--- config.mk ---
export PLATFORM = asap7
export DESIGN_NAME = reg_cmd_sequencer
export DESIGN_NICKNAME = d
export VERILOG_FILES = /design/src/rtl/reg_cmd_pkg.sv /design/src/rtl/cmd_watchdog.sv /design/src/rtl/reg_cmd_sequencer.sv
export SDC_FILE = /design/constraint.sdc
export NUM_CORES = 1
export LEC_CHECK = 0
export CAP_MARGIN = 10
export CORE_MARGIN = 2
export CORE_UTILIZATION = 35
export CORNER = WC
export CTS_BUF_LIST = BUFx16f_ASAP7_75t_R
export CTS_CLUSTER_SIZE = 10
export DETAILED_ROUTE_END_ITERATION = 6
export DONT_BUFFER_PORTS = 1
export PLACE_DENSITY = 0.54
export RECOVER_POWER = 50
export SLEW_MARGIN = 20
export SYNTH_ARGS = -nofsm -noshare
export SYNTH_HDL_FRONTEND = slang
export SYNTH_HIERARCHICAL = 1
export SYNTH_MINIMUM_KEEP_SIZE = 0
export SYNTH_SLANG_ARGS = --single-unit
--- constraint.sdc ---
# times in ps, capacitances in fF
create_clock -name clk -period 2100 [get_ports clk]
set_clock_uncertainty 10 [all_clocks]
set_input_delay 420 -clock clk [delete_from_list [all_inputs] [get_ports clk]]
set_output_delay 420 -clock clk [all_outputs]
set_load 5 [all_outputs]
--- src/rtl/reg_cmd_pkg.sv ---
// reg_cmd_pkg: opcodes, trailer/status layout, header fields and FSM states for the command sequencer
package reg_cmd_pkg;
  localparam logic [3:0] OP_WRITE    = 4'd1;
  localparam logic [3:0] OP_READ     = 4'd2;
  localparam logic [3:0] TRAILER_TAG = 4'hA;
  localparam int STATUS_ILLEGAL   = 0;
  localparam int STATUS_TIMEOUT   = 1;
  localparam int STATUS_BAD_OP    = 2;
  localparam int STATUS_BAD_COUNT = 3;
  localparam int OP_HI  = 31;
  localparam int OP_LO  = 28;
  localparam int CNT_HI = 27;
  localparam int CNT_LO = 16;
  localparam int TAG_HI = 15;
  localparam int TAG_LO = 0;
  typedef enum logic [3:0] {
    S_IDLE, S_HDR, S_ADDR, S_LOAD, S_CHK, S_WR, S_RD, S_RCAP, S_PUSH, S_DRAIN, S_TRL, S_TRL2
  } state_t;
endpackage

--- src/rtl/cmd_watchdog.sv ---
// cmd_watchdog: loadable down-counter; expire fires on the TIMEOUT-th consecutive enabled cycle after a clear
module cmd_watchdog #(
  parameter int TIMEOUT = 1024
) (
  input  logic clk,
  input  logic reset_n,
  input  logic clr,
  input  logic en,
  output logic expire
);
  logic [15:0] cnt;
  always_ff @(posedge clk or negedge reset_n) begin
    if (!reset_n) cnt <= '0;
    else if (clr) cnt <= 16'(TIMEOUT - 1);
    else if (en && cnt != '0) cnt <= cnt - 16'd1;
  end
  assign expire = en && !clr && cnt == '0;
endmodule

--- src/rtl/reg_cmd_sequencer.sv ---
// reg_cmd_sequencer: parses framed register commands from the RX FIFO, drives register strobes, streams read data and trailer to TX
module reg_cmd_sequencer
  import reg_cmd_pkg::*;
#(
  parameter int MAX_COUNT = 32,
  parameter int TIMEOUT   = 1024
) (
  input  logic        clk,
  input  logic        reset_n,
  input  logic [31:0] rx_word,
  input  logic        rx_valid,
  output logic        rx_pop,
  output logic [31:0] tx_word,
  output logic        tx_push,
  input  logic        tx_full,
  output logic [31:0] reg_data,
  output logic        reg_num_le,
  output logic        reg_wr_en,
  output logic        reg_rd_en,
  input  logic [31:0] reg_rd_data,
  input  logic        illegal_reg_num,
  output logic        busy
);
  state_t      state, nxt;
  logic [3:0]  op, status, hdr_op;
  logic [11:0] cnt, done, popped, tag;
  logic [31:0] addr, hold;
  logic        wait_st, expire, op_ok, cnt_bad, last;
  assign hdr_op  = rx_word[OP_HI:OP_LO];
  assign op_ok   = hdr_op == OP_WRITE || hdr_op == OP_READ;
  assign cnt_bad = cnt == '0 || cnt > 12'(MAX_COUNT);
  assign last    = done + 12'd1 == cnt;
  assign wait_st = state inside {S_ADDR, S_WR, S_DRAIN};
  cmd_watchdog #(.TIMEOUT(TIMEOUT)) u_wdog (
    .clk    (clk),
    .reset_n(reset_n),
    .clr    (rx_pop || !wait_st),
    .en     (wait_st && !rx_valid),
    .expire (expire)
  );
  always_comb begin
    nxt = state;
    case (state)
      S_IDLE:  nxt = rx_valid ? S_HDR : S_IDLE;
      S_HDR:   nxt = !rx_valid ? S_HDR : op_ok ? S_ADDR : S_TRL;
      S_ADDR:  nxt = rx_valid ? (cnt_bad ? S_TRL : S_LOAD) : expire ? S_TRL : S_ADDR;
      S_LOAD:  nxt = S_CHK;
      S_CHK:   nxt = illegal_reg_num ? (op == OP_WRITE ? S_DRAIN : S_TRL) : (op == OP_WRITE ? S_WR : S_RD);
      S_WR:    nxt = rx_valid ? (last ? S_TRL : S_LOAD) : expire ? S_TRL : S_WR;
      S_RD:    nxt = S_RCAP;
      S_RCAP:  nxt = S_PUSH;
      S_PUSH:  nxt = tx_full ? S_PUSH : last ? S_TRL : S_LOAD;
      S_DRAIN: nxt = rx_valid ? (popped + 12'd1 == cnt ? S_TRL : S_DRAIN) : expire ? S_TRL : S_DRAIN;
      S_TRL:   nxt = tx_full ? S_TRL : S_TRL2;
      S_TRL2:  nxt = tx_full ? S_TRL2 : S_IDLE;
      default: nxt = S_IDLE;
    endcase
  end
  assign rx_pop     = rx_valid && state inside {S_HDR, S_ADDR, S_WR, S_DRAIN};
  assign reg_num_le = state == S_LOAD;
  assign reg_wr_en  = state == S_WR && rx_valid;
  assign reg_rd_en  = state == S_RD;
  assign reg_data   = reg_wr_en ? rx_word : reg_num_le ? addr : '0;
  assign tx_push    = !tx_full && state inside {S_PUSH, S_TRL, S_TRL2};
  assign tx_word    = state == S_PUSH ? hold :
                      state == S_TRL  ? {TRAILER_TAG, op, done, tag} :
                      state == S_TRL2 ? {28'd0, status} : '0;
  assign busy       = state != S_IDLE;
  always_ff @(posedge clk or negedge reset_n) begin
    if (!reset_n) begin
      state  <= S_IDLE;
      op     <= '0;
      cnt    <= '0;
      tag    <= '0;
      addr   <= '0;
      hold   <= '0;
      done   <= '0;
      popped <= '0;
      status <= '0;
    end else begin
      state <= nxt;
      if (state == S_IDLE) begin
        done   <= '0;
        popped <= '0;
        status <= '0;
      end
      if (state == S_HDR && rx_valid) begin
        op  <= hdr_op;
        cnt <= rx_word[CNT_HI:CNT_LO];
        tag <= rx_word[TAG_LO+11:TAG_LO];
        if (!op_ok) status[STATUS_BAD_OP] <= 1'b1;
      end
      if (state == S_ADDR && rx_valid) begin
        addr <= rx_word;
        if (cnt_bad) status[STATUS_BAD_COUNT] <= 1'b1;
      end
      if (expire) status[STATUS_TIMEOUT] <= 1'b1;
      if (state == S_CHK && illegal_reg_num) status[STATUS_ILLEGAL] <= 1'b1;
      if (reg_wr_en) begin
        done   <= done + 12'd1;
        popped <= popped + 12'd1;
        addr   <= addr + 32'd1;
      end
      if (state == S_DRAIN && rx_valid) popped <= popped + 12'd1;
      if (state == S_RCAP) hold <= reg_rd_data;
      // a read word only counts once it has actually left for the TX FIFO
      if (state == S_PUSH && !tx_full) begin
        done <= done + 12'd1;
        addr <= addr + 32'd1;
      end
    end
  end
endmodule
=== Word level (Yosys, flattened, before mapping) ===
Index checks and enable logic that the tools add are counted.

* RAM bits: 0
* ROM bits: 0
* Output and inout bits: 70
* Logic and storage cells: 107
* Memories: 0
* Flip-flop bits (word level): 140
* Latch bits: 0

* Bitwise gates (word level): 0
* Add/subtract/negate cells: 4
* Order comparisons: 1
* Multiply operators: 0
* Shifts and indexed selects: 0
* Reductions and logical operators: 33
* Multiplexer cells: 41
* Divide/modulo/power cells: 0
* Equality and inequality tests: 16

{| class="wikitable"
|+ Operators by type and width
! cell !! number
|-
| $mux W32 || 7
|-
| $mux W12 || 5
|-
| $mux W4 || 13
|-
| $pmux W4 S12 || 1
|-
| $add A32 B1 Y32 const B || 1
|-
| $mux W16 || 2
|-
| $add A12 B1 Y12 const B || 2
|-
| $eq A12 B12 Y1 || 2
|-
| $eq A4 B3 Y1 const B || 4
|-
| $eq A4 B4 Y1 const B || 4
|-
| $logic_not A16 Y1 || 1
|-
| $reduce_bool A16 Y1 || 1
|-
| $sub A16 B1 Y16 const B || 1
|-
| $reduce_bool A3 Y1 || 5
|-
| $eq A4 B1 Y1 const B || 3
|-
| $eq A4 B2 Y1 const B || 3
|-
| $gt A12 B6 Y1 const B || 1
|-
| $logic_and A1 B1 Y1 || 12
|-
| $logic_not A12 Y1 || 1
|-
| $mux W2 || 5
|-
| $mux W1 || 8
|-
| $reduce_bool A4 Y1 || 2
|-
| $reduce_bool A2 Y1 || 3
|-
| $logic_not A1 Y1 || 4
|-
| other kinds (2) || 4
|}

=== Logic depth before layout (Yosys ltp) ===
Gate-level depths: netlist (run 1).

* Depth after elaboration: 10
* Depth in mapped cells: 16
* Mapped depth without buffers: 14

=== Hierarchy ===
Netlist (run 1), hierarchy kept.

{| class="wikitable"
|+ By module, submodules not included
! module !! cells each !! area an instance (µm²) !! seq. area each (µm²) !! instances
|-
| reg_cmd_sequencer || 833 || 114.613 || 47.006 || 1
|-
| cmd_watchdog || 107 || 15.163 || 6.065 || 1
|}

=== Worst setup path before layout (run 1) ===
OpenSTA, ideal clock, no wires.

* Kind: input to output
* Start: input port rx_valid
* End: output port reg_data[22]
* Stages: 4
* Slack: 970.2 ps
* Arrival: 699.8 ps
* Path buffers: 2
* Required time: 1670.0 ps
* Cells stage by stage: BUFx2 -> AND5x1 -> BUFx2 -> AO22x1

* Longest elaborated chain between the ends: 2

{| class="wikitable"
|+ RTL lines
! what !! line !! source
|-
| from (decl) || reg_cmd_sequencer.sv:11 || <nowiki>input logic rx_valid,</nowiki>
|-
| $logic_and A1 B1 Y1 || reg_cmd_sequencer.sv:61 || <nowiki>assign reg_wr_en = state == S_WR && rx_valid;</nowiki>
|-
| via reg_wr_en || reg_cmd_sequencer.sv:18 || <nowiki>output logic reg_wr_en,</nowiki>
|-
| $mux W32 || reg_cmd_sequencer.sv:63 || <nowiki>assign reg_data = reg_wr_en ? rx_word : reg_num_le ? addr : '0;</nowiki>
|-
| to (decl) || reg_cmd_sequencer.sv:16 || <nowiki>output logic [31:0] reg_data,</nowiki>
|}

The timed path passes the listed nets, and every way through them passes these cells.

=== Worst setup path after layout (run 1) ===
* Start: input port rx_valid
* End: output port reg_data[19]

The elaborated chain is that of the path after synthesis.

==> results of run 1 <==
==> flip-flops by register name, summed over array words and instances (netlist names) <==
| name | count |
|---|---|
| addr | 32 |
| done | 12 |
| status | 4 |
| state | 4 |
| tag | 12 |
| popped | 12 |
| u_wdog/cnt | 16 |
| op | 4 |
| hold | 32 |
| cnt | 12 |
==> synthesized netlist by cell type (all sizes together) <==
cell | count | area share, %
XNOR2 | 23 | 2.8
OA22 | 1 | 0.11
OAI22 | 27 | 3.0
OR3 | 48 | 3.2
XOR2 | 11 | 1.4
AND2 | 21 | 1.4
OAI21 | 32 | 2.9
OA222 | 3 | 0.40
AO21 | 128 | 8.6
AOI22 | 1 | 0.11
AO32 | 18 | 1.6
TIEHI | 2 | 0.067
AO221 | 8 | 0.90
NAND2 | 26 | 1.8
OR4 | 28 | 2.2
OA21 | 24 | 1.9
DFFASRHQN | 140 | 41
AOI21 | 16 | 1.4
NOR3 | 6 | 0.74
MAJ | 1 | 0.10
OR2 | 11 | 0.74
AND5 | 7 | 0.63
INV | 88 | 3.0
AND4 | 20 | 1.6
OA31 | 2 | 0.34
OA211 | 14 | 1.3
NAND3 | 5 | 0.62
OR5 | 9 | 0.81
AND3 | 34 | 2.3
BUF | 73 | 4.4
AO22 | 34 | 3.4
NOR2 | 79 | 5.3
==> per-stage QoR <==
| stage | std cells | total power, W | hold slack (ps) | instance area [um2] | utilization, % |
|---|---|---|---|---|---|
| 6_report | 1186 | 0.000317 | 80.6 | 141 | 39.0 |
| 5_1_grt | 1186 | 0.000328 | 84.7 | 141 | 39.0 |
| 3_3_place_gp | 1155 | 0.000242 | 80.9 | 135 | 37.3 |
| 3_5_place_dp | 1155 | 0.000243 | 81.5 | 135 | 37.3 |
| 2_1_floorplan | 1078 | 0.000230 | 69.4 | 136 | - |
| 4_1_cts | 1186 | 0.000318 | 81.4 | 141 | 39.0 |
==> critical path, delay by kind of cell <==
| kind | cells | cell delay [ps] |
|---|---|---|
| AO/OA/AOI/OAI | 1 | 105 |
| buffers and inverters | 1 | 103 |
| AND/OR/NAND/NOR | 1 | 62 |
==> cells by family after synthesis <==
| logic type | synth area share, % |
|---|---|
| AOI/OAI and AO/OA | 26.0 |
| xor gates and xnor gates | 4.20 |
| adders and majority gates | 0.101 |
| buffers and inverters | 7.35 |
| DFF | 40.9 |
| other | 0.0674 |
| and+or+nand+nor | 21.3 |
==> routing by layer <==
metal	global-route usage, %	up-vias
M1	-	3401
M4	2.92	98
M6	0	0
M3	13.1	523
M2	17.6	5430
M7	0	-
M5	2.00	0
==> path summary, 6_finish.rpt <==
check	startpoint	to	slack (ps)	depth (start not counted)
min in group asynchronous	reset_n	hold[28]$_DFFE_PN0P_	299	0
setup reg to reg	state[3]$_DFF_PN0_	state[1]$_DFF_PN0_	1183	14
setup / recovery	rx_valid	reg_data[19]	960	3
hold / removal	status[3]$_DFF_PN0_	status[3]$_DFF_PN0_	81	1
hold reg to reg	status[3]$_DFF_PN0_	status[3]$_DFF_PN0_	81	1
max in group asynchronous	reset_n	u_wdog/cnt[0]$_DFFE_PN0P_	1707	0
==> area by class of cell <==
class	instances	area (um2)
Fill cell	1827	221
Timing Repair Buffer	10	0.729
Clock inverter	14	1.02
Inverter	88	3.85
Clock buffer	17	5.45
Multi-Input combinational cell	637	67.1
Sequential cell	140	53.1
Tap cell	140	4.08
Tie cell	140	6.12
==> where the power goes <==
| part | switching [W] | internal, W | total (W) |
|---|---|---|---|
| logic | 0.0000712 | 0.0000585 | 0.000131 |
| registers | 0.0000270 | 0.0000847 | 0.000112 |
| clock network | 0.0000287 | 0.0000451 | 0.0000740 |
==> impl_metrics.yaml, run 1 <==
run_status:
  outcome: "finished, violations left"
  failing_checks: "max-slew violations"
clock_network:
  cts_tree: "built"
  cts_buffer_depth: 2
  worstSkewPairLatency_ps: 84
  clk_root_buffer_cell: "BUFx16f"
  reg_clk_slew_reported_paths_ps: 16
  cts_made_buffers: 17
  tritoncts_num_sinks: 140
  cts_hold_buf: 0
  cts.repair.resized: 0
  h-tree-depth: 4
  postCtsSetupBuffers: 0
routing:
  routed.top_layer: "M5"
  wl_m3_um: 1480
  final_antenna_net_count: 0
  drt_drc_violations_left: 0
  finalWirelength_um: 3260
  first_drt_pass_iteration_count: 4
  detailedRoute.firstIterationViolations: 279
  viasPerCell: 7.97
  routedLengthm2_um: 1330
  wl_m4_um: 345
  vias: 9452
  drt-wirelength-per-cell_um: 2.75
floorplan:
  starting_density_pct: 35.8
  floorplan.rows: 70
  floorplan.io_pins: 139
  die_width_um: 23.3
  die_height_um: 23.3
  core_area_um2: 362
  design.die.area_um2: 541
sta:
  setup_violations: 0
  max_clock_freq_mhz: 877
  finalHoldViolations: 0
  number_of_pins_exceeding_their_max_slew_limit_in_the_final_report: 28
  worst_pin_slew_ps: 322
  layout_setup_ws_ps: 960
  fin_setup_tns_ps: 0
  relSlewSlack_pct: -0.627
  min_period_over_period_pct: 54.3
  post_layout_min_period_ps: 1140
  grt_setup_unrepaired: "no"
logic_synthesis:
  yosysSeqAreaShare_pct: 40.9
  syn_area_per_cell_um2: 0.138
  area_of_the_mapped_netlist_um2: 130
  ys_types: 34
  synth-warning-count: 33
  ys_ff_latch: 140
  netlist_instances: 940
grt:
  global_route_wire_length_before_repair_um: 4940
  grt_start_max_net_pins: 141
  grt_remaining_overflow: 0
  gr-usage-all-layers_pct: 7.25
  number_of_global_route_vias_before_repair: 8382
critical_path:
  startpoint_type: "input port"
  cp_slowest_stage_delay_ps: 105
  critical_path_required_ps: 1670
  worstPathMaxFanout: 35
  critPathSlowestCell: "AO22x1"
  worstSetupEndpointType: "primary output"
  worstPathArrival_ps: 710
  criticalPathCategory: "input port to primary output"
  critical_path.cell_chain: "AND5x1, BUFx2, AO22x1"
layout:
  antenna-diode-count: 0
  drive_above_1_share_pct: 14.6
  final_cell_mix: "DFFASRHQNx1, TIEHIx1, AO21x1, INVx1, NOR2x1"
  final_net_count: 1103
  syn2layout_area_growth_pct: 8.98
power:
  power_density_mw_per_mm2: 2240
  peakVddDrop_mv: 0.798
  static-leakage-power_nw: 1340
min_path:
  hold_path_class: "flip-flop to flip-flop"
placement:
  port_buffers: 0
  gpl.final_weighted_congestion: 0.563
  detailedPlacementHpwl_um: 2410
  dpl_worst_slack_ps: 964
run:
  max_cap_violations: 0
No activity file was read; power rests on OpenSTA's default activity.
==> inputs of run 2 (changes only) <==
- PLACE_DENSITY: 0.54 -> 0.56
- clock period: 2100 -> 963 ps (I/O delays scaled with it)
==> impl_metrics.yaml, run 2 (synthesized netlist as in run 1, its figures left out) <==
sta:
  layout_setup_ws_ps: 101
  min_period_over_period_pct: 89.5
  max_clock_freq_mhz: 1160
  setup_violations: 0
  fin_setup_tns_ps: 0
  relSlewSlack_pct: -38.0
  grt_setup_unrepaired: "no"
  finalHoldViolations: 0
  number_of_pins_exceeding_their_max_slew_limit_in_the_final_report: 113
  post_layout_min_period_ps: 862
  worst_slack_on_hold_paths_ps: 70.5
  worst_pin_slew_ps: 442
layout:
  fraction_of_the_core_area_covered_by_cells_at_the_end_of_the_flow_pct: 39.2
  reg.largest.list: "addr: 32 flops, hold: 32 flops, u_wdog/cnt: 16 flops"
  antenna-diode-count: 0
  drive_above_1_share_pct: 15.0
  final_net_count: 1106
  final_cell_mix: "DFFASRHQNx1, TIEHIx1, AO21x1, INVx1, NOR2x1"
  syn2layout_area_growth_pct: 9.50
floorplan:
  die_height_um: 23.3
  floorplan.rows: 70
  core_area_um2: 362
  starting_density_pct: 35.8
  die_width_um: 23.3
  floorplan.io_pins: 139
  design.die.area_um2: 541
power:
  share_comb_of_total_power_pct: 41.0
  switching_share_pct: 40.2
  power_switching_w: 0.000278
  share_of_power_burned_in_registers_pct: 35.1
  static-leakage-power_nw: 1350
  power.clock.fraction_pct: 23.8
  total_internal_power_w: 0.000413
  peakVddDrop_mv: 1.75
  power_density_mw_per_mm2: 4880
routing:
  routed.top_layer: "M5"
  vias: 9499
  drt-wirelength-per-cell_um: 2.76
  routedLengthm2_um: 1330
  viasPerCell: 7.98
  wl_m4_um: 369
  first_drt_pass_iteration_count: 4
  finalWirelength_um: 3280
  wl_m3_um: 1450
  detailedRoute.firstIterationViolations: 332
  final_antenna_net_count: 0
  drt_drc_violations_left: 0
clock_network:
  cts_buffer_depth: 2
  cts_tree: "built"
  h-tree-depth: 4
  clk_root_buffer_cell: "BUFx16f"
  cts_made_buffers: 17
  tritoncts_num_sinks: 140
  cts_hold_buf: 0
  cts.repair.resized: 0
  reg_clk_slew_reported_paths_ps: 17
  worstSkewPairLatency_ps: 86
  postCtsSetupBuffers: 0
critical_path:
  critical_path_required_ps: 760
  worstPathArrival_ps: 659
  startpoint_type: "flip-flop"
  worstPathMaxFanout: 19
  criticalPathCategory: "flip-flop to primary output"
  worstSetupEndpointType: "primary output"
run_status:
  failing_checks: "max-slew violations"
  outcome: "finished, violations left"
grt:
  grt_remaining_overflow: 0
  number_of_global_route_vias_before_repair: 8188
  grt_start_max_net_pins: 141
  global_route_wire_length_before_repair_um: 4880
  gr-usage-all-layers_pct: 7.21
placement:
  port_buffers: 0
  gpl.final_weighted_congestion: 0.584
  dpl_worst_slack_ps: 141
  detailedPlacementHpwl_um: 2400
min_path:
  hold_path_class: "input port to asynchronous set/reset pin"
run:
  max_cap_violations: 0
-- run 2: changes by cell type in the layout (fill, tap and decap cells not counted), sizes merged --
cell,before,now
BUF,27,30
CKINVDC,0,1
-- run 2: worst paths after layout --
path | start | endpoint | slack [ps] | cells past startpoint
max | state[1]$_DFF_PN0_ | tx_word[31] | 101 | 5
min | reset_n | hold[28]$_DFFE_PN0P_ | 70 | 0
max reg2reg | state[3]$_DFF_PN0_ | state[1]$_DFF_PN0_ | 126 | 12
min reg2reg | addr[5]$_DFFE_PN0P_ | addr[5]$_DFFE_PN0P_ | 81 | 1
max in group asynchronous | reset_n | addr[23]$_DFFE_PN0P_ | 750 | 0
min in group clk | addr[5]$_DFFE_PN0P_ | addr[5]$_DFFE_PN0P_ | 81 | 1
-- run 2: stage by stage --
| stage | std cells | power (W) | area (um2) |
|---|---|---|---|
| 6_report | 1190 | 0.000693 | 142 |
| 3_5_place_dp | 1156 | 0.000528 | 135 |
| 4_1_cts | 1188 | 0.000694 | 142 |
| 2_1_floorplan | 1078 | 0.000499 | 136 |
| 3_3_place_gp | 1156 | 0.000526 | 135 |
| 5_1_grt | 1190 | 0.000718 | 142 |
-- run 2: power groups by stage --
| stage | clock network (W) | logic, W | registers, W |
|---|---|---|---|
| 2_1_floorplan | 0 | 0.000274 | 0.000226 |
| 3_3_place_gp | 0 | 0.000282 | 0.000245 |
| 3_5_place_dp | 0 | 0.000283 | 0.000244 |
| 4_1_cts | 0.000167 | 0.000284 | 0.000243 |
| 5_1_grt | 0.000172 | 0.000299 | 0.000247 |
| 6_report | 0.000165 | 0.000284 | 0.000243 |
-- run 2: cell type report --
type	instances	area (um2)
Sequential cell	140	53.1
Tap cell	140	4.08
Clock buffer	17	5.45
Inverter	88	3.85
Clock inverter	15	1.40
Multi-Input combinational cell	637	67.1
Tie cell	140	6.12
Fill cell	1808	220
Timing Repair Buffer	13	1.04
-- run 2: layer usage --
layer,GRT usage [%],up-vias
M1,-,3408
M2,17.5,5383
M3,12.8,622
M4,2.90,86
M5,2.35,0
M6,0,0
M7,0,-
-- run 2: critical path, cell delays in order (launching register included) --
cell,delay (ps)
DFFASRHQNx1,145
INVx1,66
AND2x2,62
NAND2x1,90
BUFx2,123
OAI21x1,77
==> inputs of run 3 (changes only) <==
- CORE_UTILIZATION: 35 -> 26
- PLACE_DENSITY: 0.56 -> 0.46
==> impl_metrics.yaml, run 3 (synthesized netlist as in run 1, its figures left out) <==
run_status:
  outcome: "finished, violations left"
  failing_checks: "max-slew violations"
grt:
  gr-usage-all-layers_pct: 5.94
  number_of_global_route_vias_before_repair: 8223
  grt_start_max_net_pins: 141
  global_route_wire_length_before_repair_um: 5130
  grt_remaining_overflow: 0
critical_path:
  critical_path_required_ps: 760
  worstPathMaxFanout: 18
  cp_slowest_stage_delay_ps: 143
  timing.critical_path.max_delay_family: "buffers and inverters"
  ff2ff_setup_slack_ps: 146
  rr_worst_depth: 11
  startpoint_type: "flip-flop"
  worstSetupEndpointType: "primary output"
  critical_path.cell_chain: "INVx1, AND2x2, NAND2x1, BUFx2, OAI21x1"
  criticalPathCategory: "flip-flop to primary output"
  path_buf_inv: 2
  critPathSlowestCell: "DFFASRHQNx1"
  reg2reg_end: "state[1]$_DFF_PN0_"
  worstPathArrival_ps: 659
  crit-reg2reg-launch: "state[2]$_DFF_PN0_"
routing:
  final_antenna_net_count: 0
  first_drt_pass_iteration_count: 4
  vias: 9546
  finalWirelength_um: 3510
  drt-wirelength-per-cell_um: 2.89
  detailedRoute.firstIterationViolations: 253
  viasPerCell: 7.86
  drt_drc_violations_left: 0
power:
  peakVddDrop_mv: 1.53
  static-leakage-power_nw: 1360
  power_density_mw_per_mm2: 4890
sta:
  finalHoldViolations: 0
  layout_setup_ws_ps: 101
  fin_setup_tns_ps: 0
  min_period_over_period_pct: 89.5
  worst_pin_slew_ps: 631
  post_layout_min_period_ps: 862
  relSlewSlack_pct: -97.1
  setup_violations: 0
  number_of_pins_exceeding_their_max_slew_limit_in_the_final_report: 152
  grt_setup_unrepaired: "no"
  max_clock_freq_mhz: 1160
clock_network:
  postCtsSetupBuffers: 0
  cts_hold_buf: 0
  clk_root_buffer_cell: "BUFx16f"
  worstSkewPairLatency_ps: 87
  tritoncts_num_sinks: 140
  cts_tree: "built"
  h-tree-depth: 4
  cts.repair.resized: 0
  cts_made_buffers: 17
  reg_clk_slew_reported_paths_ps: 17
  cts_buffer_depth: 2
floorplan:
  design.die.area_um2: 694
  core_area_um2: 493
  floorplan.rows: 82
  starting_density_pct: 26.3
  floorplan.io_pins: 139
  die_height_um: 26.3
  die_width_um: 26.3
placement:
  detailedPlacementHpwl_um: 2580
  port_buffers: 0
  gpl.final_weighted_congestion: 0.557
  dpl_worst_slack_ps: 150
layout:
  syn2layout_area_growth_pct: 9.98
  reg.largest.list: "addr: 32 flops, hold: 32 flops, u_wdog/cnt: 16 flops"
  final_cell_mix: "DFFASRHQNx1, TIEHIx1, AO21x1, INVx1, NOR2x1"
  final_net_count: 1108
  drive_above_1_share_pct: 15.1
  antenna-diode-count: 0
min_path:
  hold_path_class: "input port to asynchronous set/reset pin"
run:
  max_cap_violations: 0
## run 3: changes by cell type in the layout (fill, tap and decap cells not counted)
cell / before / now
BUFx2: 9 / 10
BUFx3: 3 / 1
INVx3: 4 / 3
INVx4: 2 / 1
BUFx6f: 0 / 1
BUFx5: 0 / 2
CKINVDCx5p33: 1 / 0
INVx2: 5 / 7
## run 3: metal layers
layer / wire (um) / global-route usage, %
M4: 352 / 2.87
M2: 1500 / 14.3
M3: 1510 / 10.3
M7: 0 / 0
M5: 141 / 1.91
M6: 0 / 0
## run 3: worst reg2reg max path, stage delays in order (launching register included)
cell and delay [ps]:
DFFASRHQNx1 147, INVx1 61, OR3x1 53, AO21x1 36, AO21x1 89, INVx1 88
AND3x1 79, NOR2x1 33, OR4x1 77, OA211x2 64, INVx1 14, OR5x1 30
## run 3: how the worst max path moves through the flow
| stage | slack, ps | to | start | depth (start not counted) |
|---|---|---|---|---|
| after floorplan | 185 | state[0]$_DFF_PN0_ | rx_valid | 13 |
| after global placement | 157 | state[1]$_DFF_PN0_ | state[1]$_DFF_PN0_ | 11 |
| after detailed placement | 150 | state[1]$_DFF_PN0_ | state[1]$_DFF_PN0_ | 11 |
| after CTS | 94 | tx_word[31] | state[1]$_DFF_PN0_ | 5 |
| after global routing | 71 | tx_word[31] | state[1]$_DFF_PN0_ | 5 |
| final | 101 | tx_word[31] | state[1]$_DFF_PN0_ | 5 |
## run 3: layout make-up
type	instances	area, um2
fill	2277	350
tie	140	6.12
sequential	140	53.1
clock buffer	17	5.45
multi-input combinational	637	67.1
inverter	88	3.85
timing repair buffer	15	1.31
clock inverter	14	1.04
tap	164	4.78
## run 3: through the flow
stage | area, um2 | hold slack, ps | power [W] | instances | util [%]
after floorplan | 136 | 69.4 | 0.000499 | 1078 | -
after global placement | 136 | 82.5 | 0.000533 | 1181 | 27.6
after detailed placement | 136 | 82.9 | 0.000535 | 1183 | 27.7
after CTS | 143 | 76.1 | 0.000699 | 1214 | 29.0
after global routing | 143 | 64.6 | 0.000724 | 1215 | 29.0
final | 143 | 71.2 | 0.000698 | 1215 | 29.0
## run 3: report_power, final
| group | internal (W) | switching [W] |
|---|---|---|
| clock | 0.0000986 | 0.0000633 |
| sequential | 0.000185 | 0.0000577 |
| combinational | 0.000130 | 0.000162 |
